## src/rtl/spike_aer_pkg.sv

```systemverilog
// Shared types and constants for the spike address-event encoder.
//   state_t : output serialiser states
//   entry_t : one queued event {timestamp byte, neuron mask byte}
package spike_aer_pkg;
    localparam int BYTE_W  = 8;
    localparam int ENTRY_W = 16;

    typedef enum logic [1:0] {
        IDLE      = 2'd0,
        SEND_TS   = 2'd1,
        SEND_MASK = 2'd2
    } state_t;

    typedef struct packed {
        logic [BYTE_W-1:0] ts;
        logic [BYTE_W-1:0] mask;
    } entry_t;
endpackage

```

## src/rtl/spike_event_fifo.sv

```systemverilog
// Synchronous event FIFO with first-word fall-through head.
//   clk, rst_n : clock, synchronous active-low reset
//   push, data_in : write request and entry (ignored when full with no pop)
//   pop        : remove head (ignored when empty)
//   full, empty, count : occupancy status
//   head       : current oldest entry, valid whenever !empty
module spike_event_fifo
    import spike_aer_pkg::*;
#(
    parameter int DEPTH = 4,
    parameter int W     = ENTRY_W
) (
    input  logic                       clk,
    input  logic                       rst_n,
    input  logic                       push,
    input  logic [W-1:0]               data_in,
    input  logic                       pop,
    output logic                       full,
    output logic                       empty,
    output logic [$clog2(DEPTH):0]     count,
    output logic [W-1:0]               head
);
    localparam int AW = $clog2(DEPTH);
    localparam int CW = AW + 1;

    logic [W-1:0]  mem [DEPTH];
    logic [AW-1:0] wr_ptr, rd_ptr;
    logic          do_push, do_pop;

    assign full    = (count == CW'(DEPTH));
    assign empty   = (count == '0);
    assign do_pop  = pop && !empty;
    // A full FIFO still accepts a write when the head leaves in the same cycle.
    assign do_push = push && (!full || do_pop);
    assign head    = mem[rd_ptr];

    always_ff @(posedge clk) begin
        if (do_push) mem[wr_ptr] <= data_in;
    end

    always_ff @(posedge clk) begin
        if (!rst_n) begin
            wr_ptr <= '0;
            rd_ptr <= '0;
            count  <= '0;
        end else begin
            if (do_push) wr_ptr <= wr_ptr + AW'(1);
            if (do_pop)  rd_ptr <= rd_ptr + AW'(1);
            case ({do_push, do_pop})
                2'b10:   count <= count + CW'(1);
                2'b01:   count <= count - CW'(1);
                default: count <= count;
            endcase
        end
    end
endmodule

```

## src/rtl/spike_aer_encoder.sv

```systemverilog
// Spike address-event encoder: rising-edge detect on the neuron spike lines,
// timestamp each cycle's event set, queue it, and serialise it as two bytes
// (timestamp, then mask) over a valid/ready byte interface.
//   clk, rst_n      : clock, synchronous active-low reset
//   ena             : enables timestamp advance and event capture
//   spike_in        : neuron spike levels
//   out_ready       : consumer accepts the byte this cycle
//   out_valid/out_data : serialised event byte stream
//   overflow        : sticky, an event was dropped because the FIFO was full
//   clear_overflow  : clears overflow (a same-cycle drop wins)
//   fifo_count      : current FIFO occupancy
module spike_aer_encoder
    import spike_aer_pkg::*;
#(
    parameter int NUM_NEURONS = 4,
    parameter int TS_WIDTH    = 8,
    parameter int FIFO_DEPTH  = 4
) (
    input  logic                          clk,
    input  logic                          rst_n,
    input  logic                          ena,
    input  logic [NUM_NEURONS-1:0]        spike_in,
    input  logic                          out_ready,
    output logic                          out_valid,
    output logic [BYTE_W-1:0]             out_data,
    output logic                          overflow,
    input  logic                          clear_overflow,
    output logic [$clog2(FIFO_DEPTH):0]   fifo_count
);
    localparam int CW = $clog2(FIFO_DEPTH) + 1;

    logic [NUM_NEURONS-1:0] spike_prev, rise;
    logic [TS_WIDTH-1:0]    ts;
    state_t                 state, state_next;
    entry_t                 new_entry, head;
    logic                   full, empty;
    logic                   push_req, push_acc, pop, drop, remain;

    assign rise      = spike_in & ~spike_prev;
    assign new_entry = '{ts: BYTE_W'(ts), mask: BYTE_W'(rise)};

    assign pop      = (state == SEND_MASK) && out_ready;
    assign push_req = ena && (rise != '0);
    assign push_acc = push_req && (!full || pop);
    assign drop     = push_req && !push_acc;
    // Something is still queued after this cycle's pop, counting a same-cycle push.
    assign remain   = (fifo_count > CW'(1)) || push_acc;

    // spike_prev tracks the lines even while disabled, so edges seen during
    // ena=0 never turn into late events.
    always_ff @(posedge clk) begin
        if (!rst_n) begin
            spike_prev <= '0;
            ts         <= '0;
            overflow   <= 1'b0;
        end else begin
            spike_prev <= spike_in;
            if (ena) ts <= ts + TS_WIDTH'(1);
            if (drop)                overflow <= 1'b1;
            else if (clear_overflow) overflow <= 1'b0;
        end
    end

    spike_event_fifo #(
        .DEPTH (FIFO_DEPTH),
        .W     (ENTRY_W)
    ) u_fifo (
        .clk     (clk),
        .rst_n   (rst_n),
        .push    (push_acc),
        .data_in (new_entry),
        .pop     (pop),
        .full    (full),
        .empty   (empty),
        .count   (fifo_count),
        .head    (head)
    );

    always_ff @(posedge clk) begin
        if (!rst_n) state <= IDLE;
        else        state <= state_next;
    end

    always_comb begin
        state_next = state;
        case (state)
            IDLE:      if (!empty)    state_next = SEND_TS;
            SEND_TS:   if (out_ready) state_next = SEND_MASK;
            SEND_MASK: if (out_ready) state_next = remain ? SEND_TS : IDLE;
            default:                  state_next = IDLE;
        endcase
    end

    always_comb begin
        out_valid = 1'b0;
        out_data  = '0;
        case (state)
            SEND_TS: begin
                out_valid = 1'b1;
                out_data  = head.ts;
            end
            SEND_MASK: begin
                out_valid = 1'b1;
                out_data  = head.mask;
            end
            default: ;
        endcase
    end
endmodule

```

## config.mk

```make
export PLATFORM = asap7
export DESIGN_NAME = spike_aer_encoder
export DESIGN_NICKNAME = d
export VERILOG_FILES = /design/src/rtl/spike_aer_pkg.sv /design/src/rtl/spike_event_fifo.sv /design/src/rtl/spike_aer_encoder.sv
export SDC_FILE = /design/constraint.sdc
export NUM_CORES = 1
export LEC_CHECK = 0
export BUFFER_PORTS_ARGS = -buffer_cell BUFx2_ASAP7_75t_R
export CAP_MARGIN = 10
export CORE_MARGIN = 1.2
export CORE_UTILIZATION = 45
export CORNER = BC
export DETAILED_ROUTE_END_ITERATION = 7
export HOLD_SLACK_MARGIN = 15.0
export PLACE_DENSITY = 0.72
export SYNTH_ARGS = -nofsm -noshare
export SYNTH_HDL_FRONTEND = slang
export SYNTH_SLANG_ARGS = --single-unit
```

## constraint.sdc

```tcl
# times in ps, capacitances in fF
create_clock -name clk -period 220 [get_ports clk]
set_input_delay 22 -clock clk [delete_from_list [all_inputs] [get_ports clk]]
set_output_delay 22 -clock clk [all_outputs]
set_load 5 [all_outputs]
```

# Word level (Yosys, flattened, before mapping)
# Memories as Yosys holds them, arrays and structs flattened. A register that Yosys moved wholly into a read port is not among the register bits.
# Cells that the tools add are included.
totals:
  ff_bits: 22
  ramBits: 48
  input_bits: 9
  out_inout_bits: 13
  n_memories: 1
memory_table:
  columns: ["memory", "words", "width", "read_ports", "rd_clocked_by_memory_dff", "write_ports", "line_no", "text"]
  rows:
  - ["u_fifo.mem", 4, 12, 1, 1, 1, "spike_event_fifo.sv:26", "logic [W-1:0] mem [DEPTH];"]
classes:
  addsub: 5
  n_lt_le_gt_ge: 1
  n_eq_ne: 8
  mux: 14
  bitwise: 2
  n_reduce_logical: 19
op_table:
  columns: ["op", "n"]
  rows:
  - ["$pmux W8 S2", 1]
  - ["$mux W2", 5]
  - ["$add A8 B1 Y8 const B", 1]
  - ["$logic_and A1 B1 Y1", 6]
  - ["$mux W1", 6]
  - ["$ne A2 B2 Y1 const B", 3]
  - ["$pmux W2 S3", 1]
  - ["$pmux W3 S2", 1]
  - ["$add A2 B1 Y2 const B", 2]
  - ["$and A4 B4 Y4", 1]
  - ["$eq A2 B1 Y1 const B", 2]
  - ["$eq A2 B2 Y1 const B", 2]
  - ["$not A4 Y4", 1]
  - ["$reduce_bool A2 Y1", 2]
  - ["$reduce_bool A4 Y1", 1]
  - ["$add A3 B1 Y3 const B", 1]
  - ["$eq A3 B3 Y1 const B", 1]
  - ["$gt A3 B1 Y1 const B", 1]
  - ["$logic_not A1 Y1", 3]
  - ["$logic_not A3 Y1", 1]
  - ["$logic_or A1 B1 Y1", 3]
  - ["$reduce_and A3 Y1", 1]
  - ["$sub A3 B1 Y3 const B", 1]
  - ["$logic_not A2 Y1", 1]
  - ["$reduce_or A2 Y1", 1]

# Longest topological paths before layout
# Gate-level depths: netlist of the first run.
logic_depth:
  word_depth: 9
  mapped_depth: 8
  depth_no_buf: 5

# Hierarchy
# Synthesis of the first run repeated with hierarchy kept, for this count alone.
hier_totals:
  cells_unflattened: 526
  area_unflattened_um2: 64.721
by_module_without_submodules:
  columns: ["mod", "instances", "cells_per_inst", "area_per_inst_um2"]
  rows:
  - ["spike_event_fifo", 1, 436, 53.640]
  - ["spike_aer_encoder", 1, 90, 11.081]

# Least setup slack after synthesis of the first run
# Ideal clock, no wire load.
synth_timing:
  kind: "flip-flop to flip-flop"
  startpoint: "register u_fifo.count[2]"
  endpoint: "memory u_fifo.mem[2][0] in the netlist's numbering"
  arrival_ps: 190.7
  required_time_ps: 205.0
  slack_ps: 14.3
  stages_incl_launch_ff: 8
  path_buffers: 2
  path_cell_list: "DFFHQNx1 -> INVx2 -> OA211x2 -> BUFx6f -> OR4x2 -> BUFx6f -> NAND2x1 -> OA21x2"
synth_between:
  elab_chain_cells: 7
  elab_cells_between_ends: 11
synth_rtl:
  columns: ["item", "line_no", "text"]
  rows:
  - ["start: declaration", "spike_event_fifo.sv:20", "output logic [$clog2(DEPTH):0] count,"]
  - ["start signal: assignment", "spike_event_fifo.sv:50", "2'b10: count <= count + CW'(1);"]
  - ["start signal: assignment", "spike_event_fifo.sv:51", "2'b01: count <= count - CW'(1);"]
  - ["start signal: assignment", "spike_event_fifo.sv:52", "default: count <= count;"]
  - ["$eq A3 B3 Y1 / $logic_not A3 Y1 (equally long branches)", "spike_event_fifo.sv:30, spike_event_fifo.sv:31", null]
  - ["$logic_not A1 Y1, on equally long branches", "spike_event_fifo.sv:34, spike_aer_encoder.sv:44, spike_event_fifo.sv:32", null]
  - ["$logic_or A1 B1 Y1 / $logic_and A1 B1 Y1 (equally long branches)", "spike_aer_encoder.sv:44, spike_event_fifo.sv:32", null]
  - ["$logic_and A1 B1 Y1 / $logic_or A1 B1 Y1 (equally long branches)", "spike_aer_encoder.sv:44, spike_event_fifo.sv:34", null]
  - ["$logic_and A1 B1 Y1 (*)", "spike_event_fifo.sv:34", "assign do_push = push && (!full || do_pop);"]
  - ["$mux W1 (*)", "spike_event_fifo.sv:38", "if (do_push) mem[wr_ptr] <= data_in;"]
  - ["$mux W1 (implied by the code) (*)", "spike_event_fifo.sv:38", null]
  - ["end: declaration", "spike_event_fifo.sv:26", null]
# Mark *: on every way between the ends. The rest lies on a longest branch, timed or not.

==> results.yml, run 1 <==
finish:
  fillers: 562
  post_route_cells_drive_above_1_share: 0.456
  area_delta_synth_final_pct: 12.8
  final_cell_count_no_fill: 506
  final_nets: 434
  multi_input_area_um2: 24.9
  register_area_um2: 21.0
  fin_area_um2: 56.6
  diodes: 0
power:
  p_leak_uw: 0.0376
  ir_worst_vdd_mv: 7.67
  p_seq_frac: 0.475
  switchingPower_uw: 435
  pwr-share-comb: 0.268
  power.density_nw_per_um2: 28300
  intPower_uw: 1160
  power_frac_clock: 0.257
  switching_share: 0.272
clocking:
  clk_pin_slew_worst_paths_ps: 27
  postCtsSetupBuffers: 0
  cts_root_buffer: "BUFx2"
  cts_buffer_depth: 2
  cts_tree: "built"
  cts_max_level: 3
  cts.sinks: 72
  cts_made_buffers: 9
  worstSkewPairLatency_ps: 47
timing:
  finalHoldViolCount: 0
  setup_viol: 8
  skew_ps: 3.09
  tightest_slew_ps: 69.5
  fin_crit_sh: 1.06
  rsz0062_at_grt: "true"
  layout_setup_ws_ps: -14.0
  max_freq_mhz: 4270
  max_slew_margin: 0.783
  final-max-slew-violation-count: 0
  period_needed_ps: 234
  setup_tns_ps: -65.3
route:
  drtIter0Drc: 77
  drtAntennaViolNets: 0
  drt_wl_total_um: 863
  wl_per_cell_um: 1.71
  wl_m3_um: 423
  wl_m4_um: 55
  drt_pass1_iterations: 3
  vias: 3211
  wirelength_m2_um: 360
  via_per_inst: 6.35
  drc: 0
synthesis:
  ys_top_cells_by_area: "DFFHQNx1 42%, AND2x2 9.1%, AOI21x1 7.9%"
  ys_seq_elements: 72
  syn-num-nets: 393
  synth-main-ff-cell: "DFFHQNx1"
  yosys.area.top_type: "DFFHQNx1"
  avgSynthCellArea_um2: 0.131
  synth_most_common_cell: "DFFHQNx1"
  synth_top_cell_area_share: 0.418
  ys_seq_area_frac: 0.418
  syn_area_um2: 50.2
  synth.distinct_cells: 28
  async_flop_share: 0
  synthTopCellsByCount: "72 x DFFHQNx1, 52 x AND2x2, 36 x INVx1, 34 x AOI21x1, 33 x NAND2x1"
  syn_inst: 384
  ys_warn_count: 1
floorplanning:
  num_rows: 38
  die_h_um: 13.0
  core-area_um2: 107
  ioPinCount: 22
  start_util: 0.467
  die-area_um2: 168
  die_w_um: 13.0
critical_path:
  required_ps: 198
  worst_setup_path_end_kind: "primary output"
  critPathKind: "flop to primary output"
  path_cells: "BUFx4f -> OA211x2 -> OA21x2 -> AO21x1 -> BUFx2"
  max_stage_delay_ps: 57
  ff2ff_setup_slack_ps: 15
  critPathBufInv: 2
  crit_path_top_delay_cell: "DFFHQNx2"
  cp-start-kind: "flop"
  crit_fanout: 12
  arrival_ps: 212
  crit_family: "compound AO/OA/AOI/OAI gates"
global_route:
  grt_pass1_wl_um: 1400
  grt_max_degree: 25
  grt-ovfl-total: 0
  grt_util_all_layers: 0.0658
  grt_pass1_vias: 3070
place:
  gp_congestion: 0.540
  hpwl_um: 586
  numPortBuffers: 21
  placement.setup.worst_slack_ps: 20.6
  placed_area_um2: 52.5
  dp.cells: 466
job:
  drv_cap: 0
outcome:
  status: "finished with violations"
  violations: "setup timing"
min_path:
  worst_hold_path_type: "primary input to flop"
## routing by layer
layer	global-route usage	share of wire	up-vias
M4	0.0188	0.064	21
M3	0.133	0.49	109
M5	0.0243	0.028	0
M1	-	-	1348
M2	0.145	0.42	1733
M6	0	0	0
M7	0	0	-
## flip-flops by register name, indices dropped and copies added (netlist names), named ones only
name / count
u_fifo.rd_ptr: 2
u_fifo.mem: 48
ts: 8
u_fifo.wr_ptr: 2
u_fifo.count: 3
spike_prev: 4
state: 2
overflow: 1
## metrics by stage
stage               hold WS, ps  total power (uW)  utilization
floorplan                  21.5              1160            -
global placement           38.8              1200        0.488
detailed placement         39.0              1200        0.488
CTS                        16.4              1600        0.527
global route               15.7              1640        0.527
finish                     17.9              1600        0.527
## cells by family (layout without fill, tap and decap cells)
kind of cell | after synthesis | after routing | share of synthesized area
AO/OA/AOI/OAI | 109 | 109 | 0.238
XOR/XNOR | 5 | 5 | 0.0160
buffers and inverters | 65 | 111 | 0.0851
flip-flops | 72 | 72 | 0.418
AND/OR/NAND/NOR | 133 | 133 | 0.243
## area by class of cell
type / count / share of cell area
multi-input combinational: 247 / 0.440
clock buffer: 14 / 0.0345
clock inverter: 2 / 0.00258
timing repair buffer: 58 / 0.0832
inverter: 37 / 0.0291
sequential: 72 / 0.371
tap: 76 / 0.0391
## worst register-to-register path, delay by kind of cell, from the launching register on
kind                   cells  stage delay [ps]
AO/OA/AOI/OAI              2               48
buffers and inverters      1               12
flip-flops                 1               50
AND/OR/NAND/NOR            2               84
## worst paths after layout
check | start | to | cells past startpoint
setup / recovery | flop | out_data[1] | 5
hold / removal | spike_in[1] | u_fifo.mem[0][1] | 4
setup reg to reg | u_fifo.count[2] | u_fifo.mem[2][9] | 5
hold reg to reg | u_fifo.rd_ptr[0] | flop | 2
## layout by cell type (no fill, tap or decap), types with 7 or more instances in the layout
| master | instances |
|---|---|
| AND2x2 | 52 |
| OA211x2 | 23 |
| DFFHQNx1 | 71 |
| INVx1 | 35 |
| OA21x2 | 20 |
| BUFx3 | 12 |
| AOI21x1 | 34 |
| AO21x1 | 19 |
| NAND2x1 | 33 |
| NOR2x1 | 7 |
| AND3x1 | 17 |
| BUFx2 | 53 |
## timing repair
item / CTS / global route
hold endpoints to repair: 40 / 0
hold buffers: 22 / 0
setup endpoints to repair: 7 / 8
resized for setup: 9 / 0
gates cloned: 2 / 0
## power by group through the flow
stage	Sequential, uW	Combinational (uW)	Clock, uW
2_1_floorplan	775	387	0
3_3_place_gp	782	416	0
5_1_grt	767	450	425
6_report	760	429	411
3_5_place_dp	781	421	0
4_1_cts	761	431	411
No activity file was read; power rests on OpenSTA's default activity.
==> run 2, diff against run 1 <==
==> constraint.sdc (replaced) <==
# times in ps, capacitances in fF
create_clock -name clk -period 240 [get_ports clk]
set_input_delay 24 -clock clk [delete_from_list [all_inputs] [get_ports clk]]
set_output_delay 24 -clock clk [all_outputs]
set_load 5 [all_outputs]
==> run 2 against run 1 <==
Against the previous run:
- worst hold slack better by 1.1 ps
- the run now ends clean
- clock skew increased by 0.18 ps
- largest cell class unchanged
- register-to-register slack better by 17 ps
- core utilization shrank 0.068 points
- clock power shrank 27%
- largest power group unchanged
==> results.yml, run 2 (same netlist as run 1, synthesis figures left out) <==
outcome:
  status: "finished, final reports clean"
critical_path:
  critPathKind: "flop to primary output"
  cp-start-kind: "flop"
  crit_family: "compound AO/OA/AOI/OAI gates"
  worst_setup_path_end_kind: "primary output"
  path_cells: "BUFx6f -> NAND2x1 -> OA211x2 -> OA21x2 -> AO21x1 -> BUFx3"
  required_ps: 216
  crit_fanout: 12
  arrival_ps: 211
  crit_path_top_delay_cell: "DFFHQNx2"
  critPathBufInv: 2
  max_stage_delay_ps: 57
timing:
  setup_viol: 0
  max_slew_margin: 0.787
  finalHoldViolCount: 0
  period_needed_ps: 235
  fin_crit_sh: 0.981
  tightest_slew_ps: 68.1
  skew_ps: 3.27
  final-max-slew-violation-count: 0
  rsz0062_at_grt: "true"
  max_freq_mhz: 4250
  timing.hold.ws_ps: 19.0
clocking:
  cts_tree: "built"
  cts_buffer_depth: 2
  clk_pin_slew_worst_paths_ps: 27
  cts_made_buffers: 9
  cts_max_level: 3
  worstSkewPairLatency_ps: 47
  cts_root_buffer: "BUFx2"
  cts.sinks: 72
finish:
  reg.largest.list: "u_fifo.mem (48), ts (8), spike_prev (4)"
  layout_commonest_cell: "DFFHQNx1"
  final_nets: 438
  largest_reg_flops: 48
  mostFrequentLayoutCells: "71 x DFFHQNx1, 52 x AND2x2, 47 x BUFx2"
  largest_register: "u_fifo.mem"
  diodes: 0
  area_delta_synth_final_pct: 12.6
  post_route_cells_drive_above_1_share: 0.461
place:
  hpwl_um: 585
  gp_congestion: 0.537
  numPortBuffers: 21
power:
  p_leak_uw: 0.0380
  ir_worst_vdd_mv: 6.89
  total_power_uw: 1390
  power.density_nw_per_um2: 24600
global_route:
  grt-ovfl-total: 0
  grt_max_degree: 49
  grt_pass1_vias: 2947
  grt_pass1_wl_um: 1340
  grt_util_all_layers: 0.0634
floorplanning:
  num_rows: 38
  ioPinCount: 22
  start_util: 0.467
  core-area_um2: 107
  die-area_um2: 168
  die_w_um: 13.0
  die_h_um: 13.0
route:
  wl_per_cell_um: 1.69
  drtIter0Drc: 75
  via_per_inst: 6.29
  drt_pass1_iterations: 4
  drtAntennaViolNets: 0
  drc: 0
  drt_wl_total_um: 861
  vias: 3210
job:
  drv_cap: 0
min_path:
  worst_hold_path_type: "primary input to flop"
run 2: worst paths after layout:
kind                           from                 to  slack (ps)  depth (start not counted)
setup / recovery               flop        out_data[1]           5                          6
hold reg to reg   u_fifo.mem[3][10]  u_fifo.mem[3][10]          46                          2
setup reg to reg           state[0]   u_fifo.mem[2][6]          32                          5
hold / removal          spike_in[1]   u_fifo.mem[3][1]          19                          4
run 2: stage by stage:
stage | setup TNS (ps) | setup slack (ps) | utilization | instances | instance area [um^2]
CTS | 0 | 0.254 | 0.514 | 498 | 55.2
global route | -8.58 | -3.21 | 0.526 | 510 | 56.5
finish | 0 | 4.59 | 0.526 | 510 | 56.5
detailed placement | 0 | 38.1 | 0.486 | 463 | 52.2
floorplan | 0 | 34.3 | - | 384 | 50.2
global placement | 0 | 41.6 | 0.486 | 463 | 52.2
run 2: where the power goes:
group | internal [uW] | switching (uW) | leakage, uW
Sequential | 631 | 68.0 | 0.0111
Clock | 134 | 168 | 0.00120
Combinational | 228 | 162 | 0.0257
run 2: repair_timing:
action | in CTS | in global routing
setup buffers | 0 | 8
gates resized for setup | 0 | 13
hold buffers | 19 | 1
endpoints found under the setup margin | 0 | 4
hold endpoints to repair | 40 | 1
run 2: per-layer routing:
metal | global-route usage | routed length (um) | vias up
M1 | - | - | 1356
M2 | 0.142 | 359 | 1730
M3 | 0.124 | 423 | 99
M4 | 0.0169 | 53 | 25
M5 | 0.0272 | 24 | 0
M6 | 0 | 0 | 0
M7 | 0 | 0 | -
run 2: area by class of cell:
type	count	area, um^2
Tap cell	76	2.22
Inverter	37	1.65
Clock buffer	13	1.36
Fill cell	580	50.9
Clock inverter	3	0.248
Multi-Input combinational cell	247	24.9
Timing Repair Buffer	62	5.13
Sequential cell	72	21.0
run 2: worst reg2reg max path: cells and delay by family, from the launching register on:
| kind | cells | stage delay (ps) |
|---|---|---|
| flip-flops | 1 | 56 |
| AND/OR/NAND/NOR | 3 | 99 |
| AO/OA/AOI/OAI | 2 | 42 |
==> run 3, diff against run 2 <==
--- a/config.mk
+++ b/config.mk
@@ -8,11 +8,11 @@
 export BUFFER_PORTS_ARGS = -buffer_cell BUFx2_ASAP7_75t_R
 export CAP_MARGIN = 10
 export CORE_MARGIN = 1.2
-export CORE_UTILIZATION = 45
+export CORE_UTILIZATION = 35
 export CORNER = BC
 export DETAILED_ROUTE_END_ITERATION = 7
 export HOLD_SLACK_MARGIN = 15.0
-export PLACE_DENSITY = 0.72
+export PLACE_DENSITY = 0.61
 export SYNTH_ARGS = -nofsm -noshare
 export SYNTH_HDL_FRONTEND = slang
 export SYNTH_SLANG_ARGS = --single-unit
==> run 3 against run 2 <==
Against the previous run:
- core utilization decreased by 12 points
- fmax rose by 1.6%
- clock skew down 0.65 ps
- non-clock buffer count is 7 lower
- total power up 3.3%
- via count is 0.31% higher
- count of clock-buffer cells in the layout is 2 lower
- largest power group unchanged
- routed wire length increased by 3.3%
- die area grew 23%
==> results.yml, run 3 (same netlist as run 1, synthesis figures left out) <==
floorplanning:
  num_rows: 43
  die_w_um: 14.4
  start_util: 0.362
  die-area_um2: 207
  core-area_um2: 139
  ioPinCount: 22
  die_h_um: 14.4
power:
  p_seq_frac: 0.486
  total_power_uw: 1440
  switching_share: 0.276
  power_frac_clock: 0.243
  power.density_nw_per_um2: 25500
  pwr-share-comb: 0.272
  ir_worst_vdd_mv: 5.58
  intPower_uw: 1040
  p_leak_uw: 0.0370
  switchingPower_uw: 396
clocking:
  cts_tree: "built"
  cts.sinks: 72
  cts_max_level: 3
  cts_buffer_depth: 2
  cts_made_buffers: 9
  cts_root_buffer: "BUFx4"
  clk_pin_slew_worst_paths_ps: 18
  worstSkewPairLatency_ps: 47
global_route:
  grt-ovfl-total: 0
  grt_util_all_layers: 0.0546
  grt_max_degree: 23
  grt_util_m3: 0.106
  use_m2: 0.123
  top_usage_layer: "M2"
  m4_usage: 0.0166
  grt_pass1_wl_um: 1450
  grt_pass1_vias: 3096
route:
  vias: 3220
  drc: 0
  drtIter0Drc: 84
  wl_per_cell_um: 1.74
  via_per_inst: 6.29
  drtAntennaViolNets: 0
  drt_wl_total_um: 889
  drt_pass1_iterations: 2
critical_path:
  critPathKind: "flop to primary output"
  cp-start-kind: "flop"
  arrival_ps: 208
  crit_fanout: 17
  required_ps: 216
  worst_setup_path_end_kind: "primary output"
timing:
  max_freq_mhz: 4310
  finalHoldViolCount: 0
  final-max-slew-violation-count: 0
  period_needed_ps: 232
  tightest_slew_ps: 74.9
  setup_viol: 0
  setup_tns_ps: 0
  max_slew_margin: 0.766
  rsz0062_at_grt: "false"
  skew_ps: 2.62
  fin_crit_sh: 0.966
place:
  placed_area_um2: 52.9
  hpwl_um: 619
  numPortBuffers: 21
  dp.cells: 476
  gp_congestion: 0.536
finish:
  finish.utilization: 0.407
  mostFrequentLayoutCells: "71 x DFFHQNx1, 52 x AND2x2, 40 x BUFx2"
  fin_area_um2: 56.4
  largest_reg_flops: 48
  final_nets: 431
  final_cell_count_no_fill: 512
  layout_commonest_cell: "DFFHQNx1"
  area_delta_synth_final_pct: 12.3
  largest_register: "u_fifo.mem"
  diodes: 0
  post_route_cells_drive_above_1_share: 0.451
  reg.largest.list: "u_fifo.mem (48), ts (8), spike_prev (4)"
outcome:
  status: "finished, final reports clean"
job:
  drv_cap: 0
min_path:
  worst_hold_path_type: "primary input to flop"
-- run 3: cell types whose count changed in the layout (fill, tap and decap cells not counted), moves of 2 or more --
cell    delta
BUFx2      -7
BUFx3      -9
BUFx4      +9
BUFx4f     -3
BUFx6f     +2
INVx3      +2
-- run 3: layout make-up --
class	count	area, um^2
multi-input cells	247	24.9
fillers	681	82.2
inverters	37	1.65
repair buffers	55	4.40
clock inverters	4	0.292
clock buffers	11	1.59
well taps	86	2.51
flip-flops and latches	72	21.0
-- run 3: through the flow --
stage,setup WS [ps],hold WS [ps]
4_1_cts,2.97,17.1
3_3_place_gp,37.7,40.7
6_report,8.21,18.5
2_1_floorplan,34.3,23.5
5_1_grt,1.09,15.9
3_5_place_dp,36.3,40.9
-- run 3: worst paths after layout --
check / from / to / slack [ps] / depth (start not counted)
max: flop / out_data[0] / 8 / 6
max reg2reg: u_fifo.count[2] / u_fifo.mem[1][8] / 31 / 5
min: rst_n / ts[3] / 18 / 3
min reg2reg: u_fifo.mem[2][9] / u_fifo.mem[2][9] / 46 / 2
-- run 3: timing repair --
| item | 4_1_cts | 5_1_grt |
|---|---|---|
| gates resized for setup | 1 | 1 |
| pin swaps | 0 | 0 |
| endpoints found under the setup margin | 6 | 4 |
| endpoints found under the hold margin | 38 | 0 |
| hold buffers | 19 | 0 |
| setup buffers | 2 | 0 |
-- run 3: critical path, stage by stage (launching register included) --
cell	delay [ps]
DFFHQNx2	50
BUFx6f	21
NAND2x1	8
OA211x2	26
OA21x2	17
AO21x1	16
BUFx2	19
-- run 3: power groups by stage --
| stage | sequential [uW] | clock [uW] | combinational [uW] |
|---|---|---|---|
| floorplan | 711 | 0 | 355 |
| global placement | 716 | 0 | 382 |
| detailed placement | 716 | 0 | 385 |
| CTS | 699 | 352 | 393 |
| global route | 705 | 366 | 409 |
| finish | 698 | 349 | 391 |
-- run 3: per-layer routing --
layer / part of all wire / routed length [um]
M2: 0.44 / 393
M3: 0.48 / 423
M4: 0.055 / 49
M5: 0.027 / 24
M6: 0 / 0
M7: 0 / 0
